`src/rtl/ling_adder_pipe_if.sv`:
```
// Operand/result handshake bundle for the pipelined Ling adder/subtractor.
// slave is the adder side, master is the operand-issue / result-consumer side.
interface ling_adder_pipe_if #(
    parameter int WIDTH = 64
) ();
    logic             in_valid;
    logic             in_ready;
    logic [WIDTH-1:0] a;
    logic [WIDTH-1:0] b;
    logic             cin;
    logic             sub;
    logic             out_valid;
    logic             out_ready;
    logic [WIDTH-1:0] s;
    logic             cout;
    logic             ovf;
    logic             zero;

    modport slave (
        input  in_valid, a, b, cin, sub, out_ready,
        output in_ready, out_valid, s, cout, ovf, zero
    );

    modport master (
        output in_valid, a, b, cin, sub, out_ready,
        input  in_ready, out_valid, s, cout, ovf, zero
    );
endinterface

```
`src/rtl/ling_adder_pipe.sv`:
```
// Pipelined Ling adder/subtractor: each of STAGES slices resolves one WIDTH/STAGES-bit
// chunk; resolved sum bits and unresolved p/g/t travel with the beat.
module ling_adder_pipe #(
    parameter int WIDTH  = 64,
    parameter int STAGES = 4
) (
    input  logic              clk,
    input  logic              rst_n,
    ling_adder_pipe_if.slave  bus
);
    localparam int CW = WIDTH / STAGES;
    localparam int NG = CW / 4;

    // Ling pseudo-carries of one 4-bit group; c is the true carry into the group's bit 0.
    function automatic logic [3:0] ling_group(input logic [3:0] g, input logic [2:0] t, input logic c);
        logic [3:0] h;
        h[0] = g[0] | c;
        h[1] = g[1] | g[0] | (t[0] & c);
        h[2] = g[2] | g[1] | (t[1] & g[0]) | (t[1] & t[0] & c);
        h[3] = g[3] | g[2] | (t[2] & g[1]) | (t[2] & t[1] & g[0]) | (t[2] & t[1] & t[0] & c);
        return h;
    endfunction

    // One chunk: returns {carry_out, sum}.
    function automatic logic [CW:0] ling_chunk(input logic [CW-1:0] p, input logic [CW-1:0] g,
                                               input logic [CW-1:0] t, input logic ci);
        logic [CW-1:0] h;
        logic [CW-1:0] sum;
        logic          cg;
        h   = {CW{1'b0}};
        sum = {CW{1'b0}};
        cg  = ci;
        for (int q = 0; q < NG; q++) begin
            h[4*q +: 4] = ling_group(g[4*q +: 4], t[4*q +: 3], cg);
            cg          = t[4*q+3] & h[4*q+3];
        end
        sum[0] = p[0] ^ ci;
        for (int i = 1; i < CW; i++) begin
            sum[i] = p[i] ^ (t[i-1] & h[i-1]);
        end
        return {t[CW-1] & h[CW-1], sum};
    endfunction

    logic             advance_s;
    logic             out_valid_r;
    logic [WIDTH-1:0] s_r;
    logic             cout_r;
    logic             ovf_r;
    logic             zero_r;
    logic [WIDTH-1:0] b_e_s;
    logic [WIDTH-1:0] p_s;
    logic [WIDTH-1:0] g_s;
    logic [WIDTH-1:0] t_s;
    logic             last_v_s;
    logic [WIDTH-1:0] last_x_s;
    logic             last_co_s;
    logic             last_pmsb_s;

    // The whole pipe moves in lockstep; bubbles are kept, not squeezed out.
    assign advance_s     = ~out_valid_r | bus.out_ready;
    assign bus.in_ready  = advance_s;
    assign bus.out_valid = out_valid_r;
    assign bus.s         = s_r;
    assign bus.cout      = cout_r;
    assign bus.ovf       = ovf_r;
    assign bus.zero      = zero_r;

    // Front end: operand inversion for subtract, then bitwise p/g/t.
    always_comb begin
        b_e_s = bus.b;
        if (bus.sub) begin
            b_e_s = ~bus.b;
        end else begin
            b_e_s = bus.b;
        end
        p_s = bus.a ^ b_e_s;
        g_s = bus.a & b_e_s;
        t_s = bus.a | b_e_s;
    end

    for (genvar k = 0; k < STAGES; k++) begin : stg
        // x_r: bits below k*CW already hold sum, the rest still hold p.
        // g_r/t_r keep only the unresolved upper bits, chunk k at the bottom.
        localparam int UW = WIDTH - k * CW;

        logic             v_r;
        logic [WIDTH-1:0] x_r;
        logic [UW-1:0]    g_r;
        logic [UW-1:0]    t_r;
        logic             c_r;
        logic             v_in_s;
        logic [WIDTH-1:0] x_in_s;
        logic [UW-1:0]    g_in_s;
        logic [UW-1:0]    t_in_s;
        logic             c_in_s;
        logic [CW:0]      res_s;
        logic [CW-1:0]    sum_s;
        logic             co_s;
        logic [WIDTH-1:0] x_nxt_s;

        if (k == 0) begin : g_src
            assign v_in_s = bus.in_valid;
            assign x_in_s = p_s;
            assign g_in_s = g_s;
            assign t_in_s = t_s;
            assign c_in_s = bus.cin;
        end else begin : g_src
            assign v_in_s = stg[k-1].v_r;
            assign x_in_s = stg[k-1].x_nxt_s;
            assign g_in_s = stg[k-1].g_r[UW+CW-1:CW];
            assign t_in_s = stg[k-1].t_r[UW+CW-1:CW];
            assign c_in_s = stg[k-1].co_s;
        end

        assign res_s = ling_chunk(x_r[k*CW +: CW], g_r[CW-1:0], t_r[CW-1:0], c_r);
        assign sum_s = res_s[CW-1:0];
        assign co_s  = res_s[CW];

        // Splice the freshly resolved chunk over its p bits.
        always_comb begin
            x_nxt_s              = x_r;
            x_nxt_s[k*CW +: CW]  = sum_s;
        end

        // Slice register: loads only on a global advance.
        always_ff @(posedge clk) begin
            if (!rst_n) begin
                v_r <= 1'b0;
                x_r <= {WIDTH{1'b0}};
                g_r <= {UW{1'b0}};
                t_r <= {UW{1'b0}};
                c_r <= 1'b0;
            end else if (advance_s) begin
                v_r <= v_in_s;
                x_r <= x_in_s;
                g_r <= g_in_s;
                t_r <= t_in_s;
                c_r <= c_in_s;
            end
        end
    end

    assign last_v_s    = stg[STAGES-1].v_r;
    assign last_x_s    = stg[STAGES-1].x_nxt_s;
    assign last_co_s   = stg[STAGES-1].co_s;
    assign last_pmsb_s = stg[STAGES-1].x_r[WIDTH-1];

    // Result register; carry into the MSB is recovered as s_msb ^ p_msb.
    always_ff @(posedge clk) begin
        if (!rst_n) begin
            out_valid_r <= 1'b0;
            s_r         <= {WIDTH{1'b0}};
            cout_r      <= 1'b0;
            ovf_r       <= 1'b0;
            zero_r      <= 1'b0;
        end else if (advance_s) begin
            out_valid_r <= last_v_s;
            if (last_v_s) begin
                s_r    <= last_x_s;
                cout_r <= last_co_s;
                ovf_r  <= last_co_s ^ (last_x_s[WIDTH-1] ^ last_pmsb_s);
                zero_r <= ~|last_x_s;
            end
        end
    end
endmodule

```
`src/flat_wrapper.sv`:
```
// flat-port wrapper written by rule: the top's interface ports become plain ports
module ling_adder_pipe_flat 
#(
    parameter int WIDTH  = 64,
    parameter int STAGES = 4
)
  (clk, rst_n, bus_in_valid, bus_a, bus_b, bus_cin, bus_sub, bus_out_ready, bus_in_ready, bus_out_valid, bus_s, bus_cout, bus_ovf, bus_zero);
  ling_adder_pipe_if #(.WIDTH(WIDTH)) bus_i ();
  input  logic clk;
  input  logic rst_n;
  input wire logic [$bits(bus_i.in_valid)-1:0] bus_in_valid;
  input wire logic [$bits(bus_i.a)-1:0] bus_a;
  input wire logic [$bits(bus_i.b)-1:0] bus_b;
  input wire logic [$bits(bus_i.cin)-1:0] bus_cin;
  input wire logic [$bits(bus_i.sub)-1:0] bus_sub;
  input wire logic [$bits(bus_i.out_ready)-1:0] bus_out_ready;
  output wire logic [$bits(bus_i.in_ready)-1:0] bus_in_ready;
  output wire logic [$bits(bus_i.out_valid)-1:0] bus_out_valid;
  output wire logic [$bits(bus_i.s)-1:0] bus_s;
  output wire logic [$bits(bus_i.cout)-1:0] bus_cout;
  output wire logic [$bits(bus_i.ovf)-1:0] bus_ovf;
  output wire logic [$bits(bus_i.zero)-1:0] bus_zero;
  assign bus_i.in_valid = bus_in_valid;
  assign bus_i.a = bus_a;
  assign bus_i.b = bus_b;
  assign bus_i.cin = bus_cin;
  assign bus_i.sub = bus_sub;
  assign bus_i.out_ready = bus_out_ready;
  assign bus_in_ready = bus_i.in_ready;
  assign bus_out_valid = bus_i.out_valid;
  assign bus_s = bus_i.s;
  assign bus_cout = bus_i.cout;
  assign bus_ovf = bus_i.ovf;
  assign bus_zero = bus_i.zero;
  ling_adder_pipe #(.WIDTH(WIDTH), .STAGES(STAGES)) u_core (.clk(clk), .rst_n(rst_n), .bus(bus_i));
endmodule
```
`config.mk`:
```
export PLATFORM = asap7
export DESIGN_NAME = ling_adder_pipe_flat
export DESIGN_NICKNAME = d
export VERILOG_FILES = /design/src/rtl/ling_adder_pipe_if.sv /design/src/rtl/ling_adder_pipe.sv /design/src/flat_wrapper.sv
export SDC_FILE = /design/constraint.sdc
export NUM_CORES = 1
export LEC_CHECK = 0
export ABC_AREA = 1
export BUFFER_PORTS_ARGS = -buffer_cell BUFx2_ASAP7_75t_R
export CORE_MARGIN = 2
export CORE_UTILIZATION = 25
export CORNER = BC
export CTS_BUF_LIST = BUFx8_ASAP7_75t_R
export CTS_CLUSTER_DIAMETER = 30
export DETAILED_ROUTE_END_ITERATION = 8
export GPL_TIMING_DRIVEN = 0
export PLACE_DENSITY = 0.51
export RECOVER_POWER = 25
export SYNTH_ARGS = -nofsm -noshare
export SYNTH_HDL_FRONTEND = slang
export SYNTH_SLANG_ARGS = --single-unit
```
`constraint.sdc`:
```
# times in ps, capacitances in fF
create_clock -name clk -period 500 [get_ports clk]
set_clock_uncertainty 10 [all_clocks]
set_input_delay 75 -clock clk [delete_from_list [all_inputs] [get_ports clk]]
set_output_delay 75 -clock clk [all_outputs]
set_load 1 [all_outputs]
```
==> impl_metrics.toml <==
[outcome]
status = "completed"

[layout]
fillers = 7284
final_core_utilization_pct = 27.8
design_area_um2 = 452
drive_gt1_share_pct = 30.4
seq_area_um2 = 190
diodes = 0
final_cell_count_no_fill = 3583
syn2layout_area_growth_pct = 10.7
final_nets = 3293
multiInputGateArea_um2 = 196

[grt]
use_m4_pct = 2.21
grt_overflow = 0
grt_util_m3_pct = 12.8
grt_use_total_pct = 6.76
top_usage_layer = "M2"
m2_usage_pct = 16.1
grt_pass1_wl_um = 15900
grt_start_max_net_pins = 12
grt_pass1_vias = 23747

[synthesis]
yosysTopAreaCellShare_pct = 46.6
synth_cell_types = 28
syn_inst = 2880
yosysWarnings = 1
yosysTopAreaCell = "DFFHQNx1"
yosysMostFrequentCell = "DFFHQNx1"
postSynth.asyncResetShare_pct = 0
ys_ff_latch = 652
synth_flop_cell = "DFFHQNx1"
yosys-top-cells-count = "DFFHQNx1, AOI21x1, AO21x1, BUFx2, NOR2x1"
syn_area_um2 = 408
yosys-top-cells-area = "DFFHQNx1, AOI21x1, AO21x1, XOR2x2, BUFx2"
ys_seq_area_share_pct = 46.6
syn-num-nets = 3014
synth_area_per_cell_um2 = 0.142

[clocking]
clk_latency_ps = 73
postCtsSetupBuffers = 0
clk_pin_slew_ps = 12
cts_num_sinks = 652
cts_tree = "done"
cts_buffer_depth = 3
root_buffer = "BUFx8"
htree_levels = 3
cts_buffers = 75

[drt]
antenna_left = 0
route.detailed.drc = 0
num_vias = 26009
drt_iter0_markers = 365
drt-vias-per-instance = 7.26
dr.pass1.iters = 4
wl_um = 11200
routedWlPerCell_um = 3.13

[power_and_ir_drop]
pwr_density_cell_mw_per_mm2 = 9640
peakVddDrop_v = 0.00265
power.leakage_nw = 266
finalPower_mw = 4.36

[sta]
hold_slack_ps = 10.0
maxSlewViolCount = 0
finalSetupViolCount = 0
max_freq_mhz = 2340
tightest_slew_ps = 71.4
finalSetupTns_ps = 0
max_slew_margin_pct = 77.7
setup_slack_ps = 72.1
finalHoldViolations = 0
period_share_pct = 85.6
min_period_ps = 428
rsz0062_at_grt = "false"

[die]
core-area_mm2 = 0.00162
start_util_pct = 25.2
fp.dieH_um = 44.4
io_pins = 203
die-area_mm2 = 0.00197
die_w_um = 44.4
row_count = 149

[setup_path]
start_kind = "register"
arrival_ps = 343
crit_path_end_kind = "primary output"
crit_type = "reg2out"
worstPathRequired_ps = 415
critPathMaxFanout = 10

[worst_hold_path]
min_path_type = "in2reg"

[place]
dp_cells = 3453
place_ws_ps = 114
dpl_cell_area_um2 = 434
numPortBuffers = 200
hpwl_um = 8710
place_congestion = 0.563

[job]
maxCapViolations = 0
worst max-delay path, stage by stage, from the launching register on:
cell	delay (ps)
DFFHQNx1	46
NOR2x1	28
INVx1	38
BUFx2	43
BUFx2	38
BUFx2	36
BUFx2	22
report_power, final:
group	leakage, nW	internal, mW	switching, mW	total (mW)
clock	15.0	0.854	0.720	1.57
sequential	106	2.13	0.105	2.24
combinational	145	0.271	0.274	0.544
total	266	3.26	1.10	4.36
final timing paths:
kind	start	end	slack [ps]	cells past startpoint
setup reg to reg	u_core.bus.out_valid	u_core.stg[0].g_r[10]	210	6
hold / removal	bus_a[38]	u_core.stg[0].t_r[38]	10	3
hold reg to reg	u_core.stg[0].t_r[23]	u_core.stg[1].t_r[7]	21	1
setup / recovery	u_core.bus.out_valid	bus_in_ready	72	6
flip-flops by register name, summed over array words and instances, names as in the netlist:
register	count
u_core.stg.g_r	160
u_core.bus.out_valid	1
u_core.last_v_s	1
u_core.stg.x_r	256
u_core.bus.cout	1
u_core.stg.t_r	160
u_core.bus.s	64
u_core.bus.ovf	1
u_core.stg.v_r	3
u_core.bus.zero	1
u_core.stg.c_r	4
metal layers:
layer | up-vias | share of wire (%) | routed length [um]
M7 | - | 0 | 0
M6 | 0 | 0 | 0
M5 | 0 | 3.6 | 404
M4 | 242 | 7.7 | 863
M3 | 920 | 45 | 5100
M2 | 14589 | 43 | 4840
M1 | 10258 | - | -
layout make-up:
cell class / count / share of cell area [%]
tap: 373 / 2.41
inverter: 153 / 1.49
clock inverter: 35 / 0.384
buffer: 215 / 3.47
clock buffer: 93 / 3.60
timing repair buffer: 202 / 3.26
multi-input combinational: 1860 / 43.3
sequential: 652 / 42.1
layout by cell type (no fill, tap or decap), drive strengths merged, types with 2 or more instances in the layout:
cell type / count
OAI22: 3
OA211: 59
NAND2: 129
AND4: 2
NAND3: 13
DFFHQN: 652
AND2: 83
INV: 188
AOI21: 540
XNOR2: 18
XOR2: 109
OR3: 5
OA21: 137
NOR2: 156
AO21: 467
BUF: 510
OR2: 48
OAI21: 83
AND3: 5
timing repair:
item / CTS / global route
gates resized for setup: 0 / 0
hold endpoints to repair: 2 / 0
hold buffers: 2 / 0
logic make-up after synthesis:
family	Yosys count	share of synthesized area, %
compound gates	1291	33.1
flops	652	46.6
simple gates	442	9.80
buf+inv	368	5.50
xor+xnor	127	5.00
Power figures use the tool's default switching activity.
